===== src/rtl/falling_obj_pkg.sv =====
// Shared types and helpers for the falling-object pool: fixed-point values, pixel
// coordinates and the per-slot state record.
package falling_obj_pkg;

  typedef logic signed [10:0] coord_t;
  typedef int signed          fp_t;

  localparam int FRAC_BITS_DEFAULT = 6;

  typedef struct packed {
    logic active;
    fp_t  x;
    fp_t  y;
    fp_t  vx;
    fp_t  vy;
  } slot_state_t;

  // Floor to whole pixels, then keep the low 11 bits.
  function automatic coord_t fp_to_px(input fp_t v, input int frac);
    return coord_t'(v >>> frac);
  endfunction

endpackage


===== src/rtl/falling_obj_slot.sv =====
// One falling-object slot: position/velocity registers, gravity, side-wall bounce and
// exit detection at the bottom line.
module falling_obj_slot
  import falling_obj_pkg::*;
#(
  parameter int FRAC_BITS = FRAC_BITS_DEFAULT,
  parameter int X_MAX     = 639,
  parameter int Y_MAX     = 479,
  parameter int OBJ_W     = 32,
  parameter int SPAWN_Y   = 0,
  parameter int GRAVITY   = 0,
  parameter int VY_MAX    = 512
) (
  input  logic              i_clk,
  input  logic              i_reset,
  input  logic              i_update,
  input  logic              i_kill,
  input  logic              i_load,
  input  coord_t            i_spawn_x,
  input  logic signed [7:0] i_spawn_vx,
  input  logic        [7:0] i_spawn_vy,
  output logic              o_active,
  output logic              o_exceed,
  output coord_t            o_px_x,
  output coord_t            o_px_y
);

  localparam fp_t X_LIM  = (X_MAX - OBJ_W) <<< FRAC_BITS;
  localparam fp_t Y_EXIT = Y_MAX <<< FRAC_BITS;

  slot_state_t r_state;
  logic        r_exceed;

  fp_t  w_vy_sum;
  fp_t  w_vy_new;
  fp_t  w_y_new;
  fp_t  w_x_sum;
  fp_t  w_x_new;
  fp_t  w_vx_new;
  logic w_exit;

  always_comb begin
    w_vy_sum = r_state.vy + GRAVITY;
    w_vy_new = (w_vy_sum > VY_MAX) ? VY_MAX : w_vy_sum;
    w_y_new  = r_state.y + w_vy_new;
    w_x_sum  = r_state.x + r_state.vx;
    w_x_new  = w_x_sum;
    w_vx_new = r_state.vx;
    if (w_x_sum < 0) begin
      w_x_new  = 0;
      w_vx_new = -r_state.vx;
    end else if (w_x_sum > X_LIM) begin
      w_x_new  = X_LIM;
      w_vx_new = -r_state.vx;
    end
    w_exit = (w_y_new >= Y_EXIT);
  end

  // Kill beats motion; a load only ever targets an inactive slot.
  always_ff @(posedge i_clk) begin
    if (i_reset) begin
      r_state  <= '0;
      r_exceed <= 1'b0;
    end else begin
      r_exceed <= 1'b0;
      if (r_state.active && i_kill) begin
        r_state.active <= 1'b0;
      end else if (r_state.active && i_update) begin
        r_state.x  <= w_x_new;
        r_state.y  <= w_y_new;
        r_state.vx <= w_vx_new;
        r_state.vy <= w_vy_new;
        if (w_exit) begin
          r_state.active <= 1'b0;
          r_exceed       <= 1'b1;
        end
      end else if (i_load) begin
        r_state.active <= 1'b1;
        r_state.x      <= fp_t'(i_spawn_x) <<< FRAC_BITS;
        r_state.y      <= SPAWN_Y <<< FRAC_BITS;
        r_state.vx     <= fp_t'(i_spawn_vx);
        r_state.vy     <= fp_t'(i_spawn_vy);
      end
    end
  end

  assign o_active = r_state.active;
  assign o_exceed = r_exceed;
  assign o_px_x   = fp_to_px(r_state.x, FRAC_BITS);
  assign o_px_y   = fp_to_px(r_state.y, FRAC_BITS);

endmodule


===== src/rtl/falling_object_pool_move.sv =====
// Pool of NUM_OBJ falling objects: lowest-free-slot allocation with a registered spawn
// handshake, plus per-slot motion instances.
module falling_object_pool_move
  import falling_obj_pkg::*;
#(
  parameter int NUM_OBJ   = 4,
  parameter int FRAC_BITS = FRAC_BITS_DEFAULT,
  parameter int X_MAX     = 639,
  parameter int Y_MAX     = 479,
  parameter int OBJ_W     = 32,
  parameter int SPAWN_Y   = 0,
  parameter int GRAVITY   = 0,
  parameter int VY_MAX    = 512,
  localparam int SLOT_W   = (NUM_OBJ > 1) ? $clog2(NUM_OBJ) : 1
) (
  input  logic                   clk,
  input  logic                   reset,
  input  logic                   startOfFrame,
  input  logic                   freeze,
  input  logic                   spawn_req,
  input  logic signed [10:0]     spawn_x,
  input  logic signed [7:0]      spawn_vx,
  input  logic        [7:0]      spawn_vy,
  output logic                   spawn_ack,
  output logic [SLOT_W-1:0]      spawn_slot,
  input  logic [NUM_OBJ-1:0]     kill,
  output logic [NUM_OBJ-1:0]     active,
  output logic [NUM_OBJ-1:0]     exceed,
  output logic [NUM_OBJ*11-1:0]  topLeftX,
  output logic [NUM_OBJ*11-1:0]  topLeftY
);

  logic                r_ack;
  logic [SLOT_W-1:0]   r_slot;
  logic                w_free_any;
  logic [SLOT_W-1:0]   w_free_idx;
  logic                w_accept;
  logic                w_update;
  logic [NUM_OBJ-1:0]  w_load;

  // Scan downwards so the lowest free index is the last one written.
  always_comb begin
    w_free_any = 1'b0;
    w_free_idx = '0;
    for (int i = NUM_OBJ - 1; i >= 0; i--) begin
      if (!active[i]) begin
        w_free_any = 1'b1;
        w_free_idx = SLOT_W'(i);
      end
    end
  end

  assign w_accept = spawn_req && !r_ack && !startOfFrame && w_free_any;
  assign w_update = startOfFrame && !freeze;

  always_comb begin
    w_load = '0;
    for (int i = 0; i < NUM_OBJ; i++) begin
      w_load[i] = w_accept && (w_free_idx == SLOT_W'(i));
    end
  end

  always_ff @(posedge clk) begin
    if (reset) begin
      r_ack  <= 1'b0;
      r_slot <= '0;
    end else begin
      r_ack <= w_accept;
      if (w_accept) begin
        r_slot <= w_free_idx;
      end
    end
  end

  assign spawn_ack  = r_ack;
  assign spawn_slot = r_slot;

  for (genvar g = 0; g < NUM_OBJ; g++) begin : g_slot
    falling_obj_slot #(
      .FRAC_BITS (FRAC_BITS),
      .X_MAX     (X_MAX),
      .Y_MAX     (Y_MAX),
      .OBJ_W     (OBJ_W),
      .SPAWN_Y   (SPAWN_Y),
      .GRAVITY   (GRAVITY),
      .VY_MAX    (VY_MAX)
    ) u_slot (
      .i_clk      (clk),
      .i_reset    (reset),
      .i_update   (w_update),
      .i_kill     (kill[g]),
      .i_load     (w_load[g]),
      .i_spawn_x  (spawn_x),
      .i_spawn_vx (spawn_vx),
      .i_spawn_vy (spawn_vy),
      .o_active   (active[g]),
      .o_exceed   (exceed[g]),
      .o_px_x     (topLeftX[11*g +: 11]),
      .o_px_y     (topLeftY[11*g +: 11])
    );
  end

endmodule


===== config.mk =====
export PLATFORM = asap7
export DESIGN_NAME = falling_object_pool_move
export DESIGN_NICKNAME = d
export VERILOG_FILES = /design/src/rtl/falling_obj_pkg.sv /design/src/rtl/falling_obj_slot.sv /design/src/rtl/falling_object_pool_move.sv
export SDC_FILE = /design/constraint.sdc
export NUM_CORES = 2
export LEC_CHECK = 0
export BUFFER_PORTS_ARGS = -buffer_cell BUFx2_ASAP7_75t_R
export CORE_AREA = 2 2 46 55
export CORNER = TC
export CTS_CLUSTER_SIZE = 12
export DETAILED_ROUTE_END_ITERATION = 10
export DIE_AREA = 0 0 48 57
export SLEW_MARGIN = 15
export SYNTH_ARGS = -nofsm -noshare
export SYNTH_HDL_FRONTEND = slang
export SYNTH_SLANG_ARGS = --single-unit

===== constraint.sdc =====
# times in ps, capacitances in fF
create_clock -name clk -period 2480 [get_ports clk]
set_input_delay 124 -clock clk [delete_from_list [all_inputs] [get_ports clk]]
set_output_delay 124 -clock clk [all_outputs]
set_load 2 [all_outputs]

===== asap7_excerpts/config.mk =====
# From asap7/config.mk (excerpt)
# The design's config.mk overrides what is set with ?=.
export DONT_USE_CELLS          = *x1p*_ASAP7* *xp*_ASAP7*
export DONT_USE_CELLS          += SDF* ICG*
export IO_PLACER_H             ?= M4
export IO_PLACER_V             ?= M5
export PLACE_DENSITY ?= 0.60
export MIN_ROUTING_LAYER       ?= M2
export MIN_CLK_ROUTING_LAYER   ?= M4
export MAX_ROUTING_LAYER       ?= M7

===== asap7_excerpts/tech.lef =====
# From asap7/lef/asap7_tech_1x_201209.lef (excerpt)
LAYER M2
  TYPE ROUTING ;
  DIRECTION HORIZONTAL ;
  WIDTH 0.018 ;
  PITCH 0.045 0.036 ;
END M2
LAYER M3
  TYPE ROUTING ;
  DIRECTION VERTICAL ;
  PITCH 0.036 ;
  WIDTH 0.018 ;
END M3
LAYER M4
  TYPE ROUTING ;
  DIRECTION HORIZONTAL ;
  PITCH 0.048 ;
  WIDTH 0.024 ;
END M4
LAYER M5
  TYPE ROUTING ;
  DIRECTION VERTICAL ;
  PITCH 0.048 ;
  WIDTH 0.024 ;
END M5
LAYER M6
  TYPE ROUTING ;
  DIRECTION HORIZONTAL ;
  PITCH 0.064 ;
  WIDTH 0.032 ;
END M6
LAYER M7
  TYPE ROUTING ;
  DIRECTION VERTICAL ;
  PITCH 0.064 ;
  WIDTH 0.032 ;
  TYPE ROUTING ;
  DIRECTION VERTICAL ;
END M7
# From asap7/lef/asap7sc7p5t_28_R_1x_220121a.lef (excerpt)
SITE asap7sc7p5t
  CLASS CORE ;
  SIZE 0.054 BY 0.270 ;
END asap7sc7p5t

===== asap7_excerpts/setRC.tcl =====
# From asap7/setRC.tcl (excerpt)
# kohm/um and fF/um, for estimates until the routed wires are extracted.
set_layer_rc -layer M2 -resistance 4.62311E-02 -capacitance 1.84542E-01
set_layer_rc -layer M3 -resistance 3.63251E-02 -capacitance 1.53955E-01
set_layer_rc -layer M4 -resistance 2.03083E-02 -capacitance 1.89434E-01
set_layer_rc -layer M5 -resistance 1.93005E-02 -capacitance 1.71593E-01
set_layer_rc -layer M6 -resistance 1.18619E-02 -capacitance 1.76146E-01
set_layer_rc -layer M7 -resistance 1.25311E-02 -capacitance 1.47030E-01
set_wire_rc -signal -resistance 3.23151E-02 -capacitance 1.73323E-01
set_wire_rc -clock -resistance 5.13971E-02 -capacitance 1.44549E-01

===== asap7_excerpts/cells.lib =====
/* Excerpt of the cell library that the flow read, with its values unchanged. It holds, for a
   selection of cell families, the type with the most instances after synthesis. It also covers part
   of the worst setup path after synthesis. Delay tables are given for some arcs of that path, cut
   to the rows and columns near its slews and loads. Where several tables fit an arc's edges, the
   slowest sets its delay; tables that set no delay on this path are left out. Units and nominal
   conditions, the same in each file, are given once. Other cells, attributes and tables are
   omitted. */
/* asap7/lib/NLDM/asap7sc7p5t_AO_RVT_TT_nldm_211120.lib.gz */
library (asap7sc7p5t_AO_RVT_TT_nldm_211120) {
  delay_model : table_lookup;
  capacitive_load_unit (1,ff);
  leakage_power_unit : "1pW";
  time_unit : "1ps";
  voltage_unit : "1V";
  nom_temperature : 25;
  nom_voltage : 0.7;
  operating_conditions (PVT_0P7V_25C) {
    process : 1;
    temperature : 25;
    voltage : 0.7;
  }
  lu_table_template (delay_template_7x7_x1) {
    variable_1 : input_net_transition;
    variable_2 : total_output_net_capacitance;
  }
  cell (AO21x1_ASAP7_75t_R) {
    area : 0.08748;
    leakage_power () {
      value : 121.333;
    }
    pin (Y) {
      direction : output;
      function : "(A1 * A2) + (B)";
    }
    pin (A1) {
      direction : input;
      capacitance : 0.556025;
      rise_capacitance : 0.556025;
      fall_capacitance : 0.547479;
    }
    pin (A2) {
      direction : input;
      capacitance : 0.57002;
      rise_capacitance : 0.57002;
      fall_capacitance : 0.56961;
    }
    pin (B) {
      direction : input;
      capacitance : 0.570737;
      rise_capacitance : 0.56451;
      fall_capacitance : 0.570737;
    }
  }
  cell (AOI221x1_ASAP7_75t_R) {
    area : 0.20412;
    pin (Y) {
      direction : output;
      function : "(!A1 * !B1 * !C) + (!A1 * !B2 * !C) + (!A2 * !B1 * !C) + (!A2 * !B2 * !C)";
      timing () {
        related_pin : "B2";
        timing_sense : negative_unate;
        timing_type : combinational;
        when : "(A1 * !A2 * B1 * !C)";
        cell_fall (delay_template_7x7_x1) {
          index_1 ("20, 40");
          index_2 ("0.72, 1.44");
          values ( \
            "16.4151, 20.7544", \
            "20.1523, 25.0185" \
          );
        }
      }
    }
    pin (A1) {
      direction : input;
      capacitance : 0.882277;
      rise_capacitance : 0.86557;
      fall_capacitance : 0.882277;
    }
    pin (A2) {
      direction : input;
      capacitance : 0.835462;
      rise_capacitance : 0.826787;
      fall_capacitance : 0.835462;
    }
    pin (B1) {
      direction : input;
      capacitance : 0.88196;
      rise_capacitance : 0.869518;
      fall_capacitance : 0.88196;
    }
    pin (B2) {
      direction : input;
      capacitance : 0.841105;
      rise_capacitance : 0.8349;
      fall_capacitance : 0.841105;
    }
    pin (C) {
      direction : input;
      capacitance : 0.869254;
      rise_capacitance : 0.869254;
      fall_capacitance : 0.868518;
    }
  }
}
/* asap7/lib/NLDM/asap7sc7p5t_INVBUF_RVT_TT_nldm_220122.lib.gz */
library (asap7sc7p5t_INVBUF_RVT_TT_nldm_211120) {
  cell (BUFx2_ASAP7_75t_R) {
    area : 0.0729;
    leakage_power () {
      value : 136.426;
    }
    pin (Y) {
      direction : output;
      function : "A";
    }
    pin (A) {
      direction : input;
      capacitance : 0.534279;
      rise_capacitance : 0.534279;
      fall_capacitance : 0.53423;
    }
  }
  cell (INVx1_ASAP7_75t_R) {
    area : 0.04374;
    leakage_power () {
      value : 51.1588;
    }
    pin (Y) {
      direction : output;
      function : "!A";
    }
    pin (A) {
      direction : input;
      capacitance : 0.619928;
      rise_capacitance : 0.619928;
      fall_capacitance : 0.619647;
    }
  }
}
/* asap7/lib/NLDM/asap7sc7p5t_OA_RVT_TT_nldm_211120.lib.gz */
library (asap7sc7p5t_OA_RVT_TT_nldm_211120) {
  lu_table_template (delay_template_7x7_x1) {
    variable_1 : input_net_transition;
    variable_2 : total_output_net_capacitance;
  }
  cell (OA22x2_ASAP7_75t_R) {
    area : 0.1458;
    pin (Y) {
      direction : output;
      function : "(A1 * B1) + (A1 * B2) + (A2 * B1) + (A2 * B2)";
      timing () {
        related_pin : "B2";
        timing_sense : positive_unate;
        timing_type : combinational;
        when : "(A1 * !A2 * !B1)";
        cell_fall (delay_template_7x7_x1) {
          index_1 ("10, 20, 40");
          index_2 ("1.44, 2.88");
          values ( \
            "27.5207, 31.2037", \
            "30.7048, 34.3799", \
            "37.0852, 40.7618" \
          );
        }
      }
    }
    pin (A1) {
      direction : input;
      capacitance : 0.547235;
      rise_capacitance : 0.540577;
      fall_capacitance : 0.547235;
    }
    pin (A2) {
      direction : input;
      capacitance : 0.585863;
      rise_capacitance : 0.585863;
      fall_capacitance : 0.585277;
    }
    pin (B1) {
      direction : input;
      capacitance : 0.500152;
      rise_capacitance : 0.500072;
      fall_capacitance : 0.500152;
    }
    pin (B2) {
      direction : input;
      capacitance : 0.554659;
      rise_capacitance : 0.554659;
      fall_capacitance : 0.547861;
    }
  }
}
/* asap7/lib/NLDM/asap7sc7p5t_SEQ_RVT_TT_nldm_220123.lib */
library (asap7sc7p5t_SEQ_RVT_TT_nldm_220123) {
  cell (DFFHQNx1_ASAP7_75t_R) {
    area : 0.2916;
    leakage_power () {
      value : 229.737;
    }
    pin (QN) {
      direction : output;
      function : "IQN";
    }
    pin (CLK) {
      direction : input;
      capacitance : 0.474736;
      rise_capacitance : 0.474467;
      fall_capacitance : 0.474736;
    }
    pin (D) {
      direction : input;
      capacitance : 0.558822;
      rise_capacitance : 0.558822;
      fall_capacitance : 0.555706;
    }
    ff (IQN,IQNN) {
      clocked_on : "CLK";
      next_state : "!D";
    }
  }
}
/* asap7/lib/NLDM/asap7sc7p5t_SIMPLE_RVT_TT_nldm_211120.lib.gz */
library (asap7sc7p5t_SIMPLE_RVT_TT_nldm_211120) {
  lu_table_template (delay_template_7x7_x1) {
    variable_1 : input_net_transition;
    variable_2 : total_output_net_capacitance;
  }
  cell (AND4x1_ASAP7_75t_R) {
    area : 0.10206;
    pin (Y) {
      direction : output;
      function : "(A * B * C * D)";
      timing () {
        related_pin : "C";
        timing_sense : positive_unate;
        timing_type : combinational;
        cell_rise (delay_template_7x7_x1) {
          index_1 ("20, 40");
          index_2 ("1.44, 2.88");
          values ( \
            "36.1195, 43.0939", \
            "39.5005, 46.5106" \
          );
        }
      }
    }
    pin (A) {
      direction : input;
      capacitance : 0.59462;
      rise_capacitance : 0.593463;
      fall_capacitance : 0.59462;
    }
    pin (B) {
      direction : input;
      capacitance : 0.552521;
      rise_capacitance : 0.552521;
      fall_capacitance : 0.541169;
    }
    pin (C) {
      direction : input;
      capacitance : 0.549304;
      rise_capacitance : 0.549304;
      fall_capacitance : 0.53609;
    }
    pin (D) {
      direction : input;
      capacitance : 0.567779;
      rise_capacitance : 0.567779;
      fall_capacitance : 0.554802;
    }
  }
  cell (MAJx2_ASAP7_75t_R) {
    area : 0.13122;
    pin (Y) {
      direction : output;
      function : "(A * B) + (A * C) + (B * C)";
      timing () {
        related_pin : "C";
        timing_sense : positive_unate;
        timing_type : combinational;
        when : "(!A * B)";
        cell_fall (delay_template_7x7_x1) {
          index_1 ("10, 20, 40, 80");
          index_2 ("1.44, 2.88, 5.76");
          values ( \
            "28.7274, 32.2831, 38.1369", \
            "31.6061, 35.1627, 41.0159", \
            "36.8218, 40.3671, 46.2383", \
            "44.6411, 48.3506, 54.463" \
          );
        }
      }
    }
    pin (A) {
      direction : input;
      capacitance : 0.597618;
      rise_capacitance : 0.597254;
      fall_capacitance : 0.597618;
    }
    pin (B) {
      direction : input;
      capacitance : 1.12771;
      rise_capacitance : 1.11877;
      fall_capacitance : 1.12771;
    }
    pin (C) {
      direction : input;
      capacitance : 0.95901;
      rise_capacitance : 0.95901;
      fall_capacitance : 0.958178;
    }
  }
  cell (OR2x2_ASAP7_75t_R) {
    area : 0.08748;
    pin (Y) {
      direction : output;
      function : "(A) + (B)";
      timing () {
        related_pin : "B";
        timing_sense : positive_unate;
        timing_type : combinational;
        cell_rise (delay_template_7x7_x1) {
          index_1 ("40, 80");
          index_2 ("1.44, 2.88, 5.76");
          values ( \
            "28.5069, 31.9444, 38.0688", \
            "36.1369, 39.7059, 45.89" \
          );
        }
      }
    }
    pin (A) {
      direction : input;
      capacitance : 0.506717;
      rise_capacitance : 0.495458;
      fall_capacitance : 0.506717;
    }
    pin (B) {
      direction : input;
      capacitance : 0.520764;
      rise_capacitance : 0.520764;
      fall_capacitance : 0.519559;
    }
  }
}

* The excerpt's cells in the synthesized netlist
** Instances and area
- BUFx2 :: number 546, area of all instances 39.803 µm²
- INVx1 :: number 542, area of all instances 23.707 µm²
- DFFHQNx1 :: number 463, area of all instances 135.011 µm²
- AO21x1 :: number 415, area of all instances 36.304 µm²
- OR2x2 :: number 200, area of all instances 17.496 µm²
- MAJx2 :: number 147, area of all instances 19.289 µm²
- AND4x1 :: number 122, area of all instances 12.451 µm²
- OA22x2 :: number 52, area of all instances 7.582 µm²
- AOI221x1 :: number 11, area of all instances 2.245 µm²
- types not in the excerpt (42) :: number 3546, area of all instances 399.594 µm²
- total :: number 6044, area of all instances 693.483 µm²

* Worst setup path after synthesis, arc by arc
No wires, ideal clock.
** Launch
- Path kind :: reg-to-reg
- Launch clock arrival :: 0.0 ps
** Arcs
- DFFHQNx1 :: arc CLK -> QN, edges rise -> rise, slew at the input 0.0 ps, output load 0.53 fF, cell delay 43.9 ps, output arrival 43.9 ps
- BUFx2 :: arc A -> Y, edges rise -> rise, slew at the input 16.1 ps, output load 5.42 fF, cell delay 29.6 ps, output arrival 73.5 ps
- AND4x1 :: arc C -> Y, edges rise -> rise, slew at the input 27.5 ps, output load 1.76 fF, cell delay 38.9 ps, output arrival 112.5 ps
- AND3x1 :: arc C -> Y, edges rise -> rise, slew at the input 23.7 ps, output load 4.93 fF, cell delay 45.2 ps, output arrival 157.7 ps
- AND4x1 :: arc D -> Y, edges rise -> rise, slew at the input 48.4 ps, output load 4.38 fF, cell delay 53.2 ps, output arrival 210.8 ps
- OR2x2 :: arc B -> Y, edges rise -> rise, slew at the input 45.8 ps, output load 1.35 fF, cell delay 29.4 ps, output arrival 240.2 ps
- BUFx2 :: arc A -> Y, edges rise -> rise, slew at the input 11.8 ps, output load 5.78 fF, cell delay 29.0 ps, output arrival 269.2 ps
- BUFx2 :: arc A -> Y, edges rise -> rise, slew at the input 29.0 ps, output load 6.43 fF, cell delay 35.4 ps, output arrival 304.6 ps
- BUFx2 :: arc A -> Y, edges rise -> rise, slew at the input 32.0 ps, output load 6.84 fF, cell delay 37.1 ps, output arrival 341.7 ps
- AND3x1 :: arc C -> Y, edges rise -> rise, slew at the input 33.9 ps, output load 2.00 fF, cell delay 34.4 ps, output arrival 376.0 ps
- FAx1 :: arc B -> CON, edges rise -> fall, slew at the input 23.8 ps, output load 2.95 fF, cell delay 34.8 ps, output arrival 410.8 ps
- MAJx2 :: arc C -> Y, edges fall -> fall, slew at the input 49.8 ps, output load 1.05 fF, cell delay 37.8 ps, output arrival 448.6 ps
- OR2x2 :: arc B -> Y, edges fall -> fall, slew at the input 11.8 ps, output load 1.91 fF, cell delay 25.8 ps, output arrival 474.4 ps
- MAJx2 :: arc C -> Y, edges fall -> fall, slew at the input 13.6 ps, output load 0.99 fF, cell delay 28.6 ps, output arrival 503.0 ps
- NAND2x1 :: arc B -> Y, edges fall -> rise, slew at the input 11.2 ps, output load 0.44 fF, cell delay 9.4 ps, output arrival 512.4 ps
- AO32x1 :: arc B1 -> Y, edges rise -> rise, slew at the input 12.0 ps, output load 1.68 fF, cell delay 30.1 ps, output arrival 542.5 ps
- AO21x1 :: arc A1 -> Y, edges rise -> rise, slew at the input 21.7 ps, output load 2.07 fF, cell delay 26.2 ps, output arrival 568.7 ps
- AO21x1 :: arc A1 -> Y, edges rise -> rise, slew at the input 22.4 ps, output load 1.80 fF, cell delay 25.2 ps, output arrival 593.9 ps
- AOI221x1 :: arc B2 -> Y, edges rise -> fall, slew at the input 20.2 ps, output load 1.38 fF, cell delay 20.5 ps, output arrival 614.4 ps
- OA22x2 :: arc B2 -> Y, edges fall -> fall, slew at the input 33.5 ps, output load 2.58 fF, cell delay 37.9 ps, output arrival 652.3 ps
- OA22x2 :: arc B2 -> Y, edges fall -> fall, slew at the input 16.1 ps, output load 0.96 fF, cell delay 28.2 ps, output arrival 680.5 ps
- XOR2x2 :: arc B -> Y, edges fall -> rise, slew at the input 10.5 ps, output load 1.45 fF, cell delay 34.5 ps, output arrival 715.0 ps
- AND5x1 :: arc D -> Y, edges rise -> rise, slew at the input 12.7 ps, output load 1.51 fF, cell delay 44.4 ps, output arrival 759.4 ps
- OA21x2 :: arc A1 -> Y, edges rise -> rise, slew at the input 23.4 ps, output load 0.52 fF, cell delay 24.5 ps, output arrival 783.8 ps
- OA211x2 :: arc A2 -> Y, edges rise -> rise, slew at the input 8.9 ps, output load 0.56 fF, cell delay 24.1 ps, output arrival 807.9 ps
** End of the path
- Arrival :: 807.9 ps
- Data required time :: 2459.8 ps
- Path slack :: 1651.9 ps

==> results.ini <==
[floorplanning]
fp.dieH_um = 57
start_util_pct = 30.0
boundaryPins = 135
dieArea_sq_um = 2740
core_sq_um = 2310
rows = 195
die_w_um = 48

[synth]
synth_top_area_cell = DFFHQNx1
synth_top_area_share_pct = 19.5
yosysWarnings = 1
postSynthCellCount = 6044
syn_area_per_cell_sq_um = 0.115
synth_ff_type = DFFHQNx1
ys_types = 51
syn-cell-area_sq_um = 693
seq_area_frac_synth_pct = 19.5
synth_nets = 6089
ys_ff_latch = 463
synthArstFlopShare_pct = 0
synth_area_leaders = DFFHQNx1 19%, XNOR2x2 6.6%, BUFx2 5.7%, AO21x1 5.2%, AND2x2 5.1%

[pwr]
irDropWorstVdd_mv = 0.723
p_total_uw = 575
power.static_leakage_uw = 0.757
power.density_cell_area_nw_per_um2 = 822

[detailed_routing]
num_vias = 54000
drt_wl_total_mm = 18.6
firstDrtPassIters = 4
vias_per_cell = 8.73
antenna_left = 0
drt-initial-drc-count = 1471
wl_per_cell_um = 3.01
drcViolationCount = 0

[sta]
rsz0062_at_grt = no
timing.final.ws_setup_ps = 1508
skew_ps = 11.6
fmax_mhz = 1030
setup_viol = 0
period_needed_ps = 972
setup-tns-final_ps = 0
post-route-period-util_pct = 39.2
max_slew.worst_pin.slew_ps = 269
hold_viol_final = 0
relSlewSlack_pct = 16.0
slew_violations = 0

[hold_path]
hold_start = reset
min_to = g_slot[1].u_slot.r_state[87]
hp-class = input pin to flip-flop
holdPathStages = 2

[global_routing]
grt_max_degree = 97
grt_pass1_wl_mm = 27.4
gr-usage-all-layers_pct = 7.74
use_m4_pct = 1.59
first_global_vias = 47800
m3_usage_pct = 17.2
top_usage_layer = M3
grt-ovfl-total = 0
grt.m2_usage_pct = 17.1

[worst_setup_path]
critical_path_class = flip-flop to flip-flop
critPathArrivalTime_ps = 1047
r2r_start = g_slot[3].u_slot.r_state[16]
r2r_slack_ps = 1508
rr_endpoint = g_slot[3].u_slot.o_active
reg2regPathDepth = 20
crit_fanout = 30
endpoint_kind = flip-flop
crit_path_start_kind = flip-flop
required_ps = 2555

[status]
outcome = finished, final reports clean

[cells_and_area]
fin_cells = 6184
final_layout_size_suffix_gt1_share_pct = 36.3
area_delta_synth_final_pct = 0.835
insertedDiodeCount = 0
final_nets = 5733

[cts]
cts_setup_buffers = 0
hold_buffers = 0
path_clk_slew_ps = 13
htree_levels = 2
cts.sinks = 463
cts_tree = done
clk_latency_ps = 94
clk_path_buf_depth = 3
post_cts_resized = 0
cts_buffers = 44
root_buffer = BUFx16f

[placement]
dp_hpwl_mm = 13.4
place_ws_ps = 1519
dpl.cell_count = 6129
numPortBuffers = 134
routabilityCongestion = 0.591

[job]
max_cap_violations = 0

## power by group
part / leakage [uW] / total (uW) / switching (uW) / internal (uW)
Clock: 0.0332 / 279 / 96.6 / 182
Sequential: 0.102 / 232 / 5.76 / 226
Combinational: 0.622 / 63.5 / 36.2 / 26.7
## worst max-delay path, cell delays in order, from the launching register on
cell and delay (ps):
DFFHQNx1 88, AND4x1 57, AND3x1 51, AND4x1 133, OR2x2 103, AND3x1 46
FAx1 38, MAJx2 40, OR2x2 27, MAJx2 29, NAND2x1 10, AO32x1 36
AO21x1 29, AO21x1 27, AOI221x1 24, OA22x2 42, OA22x2 30, XOR2x2 36
AND5x1 47, OA21x2 26, OA211x2 25
## stage by stage
stage / cell area, sq um / utilization [%] / hold WS [ps]
after floorplan: 693 / - / 59.2
after global placement: 678 / 29.3 / 64.0
after detailed placement: 678 / 29.3 / 64.7
after CTS: 699 / 30.2 / 32.9
after global routing: 699 / 30.3 / 44.1
final: 699 / 30.3 / 49.7
## registers in the layout, summed over array words and instances (netlist names)
register,count
spawn_ack,1
g_slot.u_slot.o_px_y,44
g_slot.u_slot.o_exceed,4
g_slot.u_slot.o_px_x,40
g_slot.u_slot.o_active,4
spawn_slot,2
g_slot.u_slot.r_state,368
## layout make-up
| cell class | count | area (sq um) |
|---|---|---|
| clock inverter | 2 | 0.875 |
| inverter | 542 | 23.8 |
| clock buffer | 52 | 20.0 |
| timing repair buffer | 174 | 14.0 |
| sequential | 463 | 135 |
| tap | 488 | 14.2 |
| multi-input combinational | 4463 | 491 |
| fill | 10500 | 1610 |
## routing by layer
layer | wire, um | vias up
M1 | - | 20400
M2 | 6880 | 30500
M3 | 9700 | 2832
M4 | 1620 | 238
M5 | 406 | 0
M6 | 0 | 0
M7 | 0 | -
## Yosys cell counts (3+ instances only)
library cell,count
OA33x2,11
OA211x2,151
OR3x1,269
AOI22x1,29
AND3x1,307
BUFx4,3
NOR2x1,356
AO221x1,67
OA21x2,347
AND2x2,405
OAI21x1,119
AO211x2,16
INVx1,542
AOI211x1,43
AND4x1,122
OA31x2,33
OR2x2,200
AO22x1,35
DFFHQNx1,463
OA22x2,52
AOI221x1,11
OA221x2,4
NAND2x1,295
NAND3x1,30
AND5x1,57
FAx1,9
XOR2x2,133
OAI22x1,78
BUFx6f,10
OA222x2,8
AO21x1,415
BUFx3,13
AOI21x1,136
NOR3x1,30
AO32x1,109
BUFx2,546
AO31x2,25
OR4x1,80
OR5x1,29
AO33x2,13
XNOR2x2,284
MAJx2,147
## worst max-delay path by stage
stage                                  from  depth (start not counted)                        end
6_report       g_slot[3].u_slot.r_state[16]                         20  g_slot[3].u_slot.o_active
5_1_grt        g_slot[3].u_slot.r_state[16]                         20  g_slot[3].u_slot.o_active
4_1_cts        g_slot[3].u_slot.r_state[16]                         20  g_slot[3].u_slot.o_active
3_5_place_dp   g_slot[3].u_slot.r_state[16]                         20  g_slot[3].u_slot.o_active
3_3_place_gp   g_slot[3].u_slot.r_state[16]                         20  g_slot[3].u_slot.o_active
2_1_floorplan  g_slot[3].u_slot.r_state[19]                         24  g_slot[3].u_slot.o_active
## placed cells by master, fill, tap and decap left out, types with 80 or more instances in the layout
| cell | n |
|---|---|
| INVx1 | 540 |
| DFFHQNx1 | 462 |
| AO21x1 | 415 |
| AND2x2 | 405 |
| NOR2x1 | 356 |
| OA21x2 | 347 |
| AND3x1 | 307 |
| NAND2x1 | 295 |
| XNOR2x2 | 284 |
| OR3x1 | 269 |
| OR2x2 | 200 |
| OA211x2 | 151 |
| MAJx2 | 147 |
| BUFx2 | 139 |
| AOI21x1 | 136 |
| XOR2x2 | 133 |
| AND4x1 | 122 |
| OAI21x1 | 119 |
| AO32x1 | 109 |
| OR4x1 | 80 |
## cell families (layout without fill, tap and decap cells)
kind of cell	count (synthesis)	in the layout	share of synthesized area, %
compound gates	1705	1705	29.2
xor+xnor	419	419	9.69
fa+ha+maj	156	156	3.05
buf+inv	1118	770	9.66
flops	463	463	19.5
simple gates	2183	2183	29.0
(Power assumes the default switching activity.)
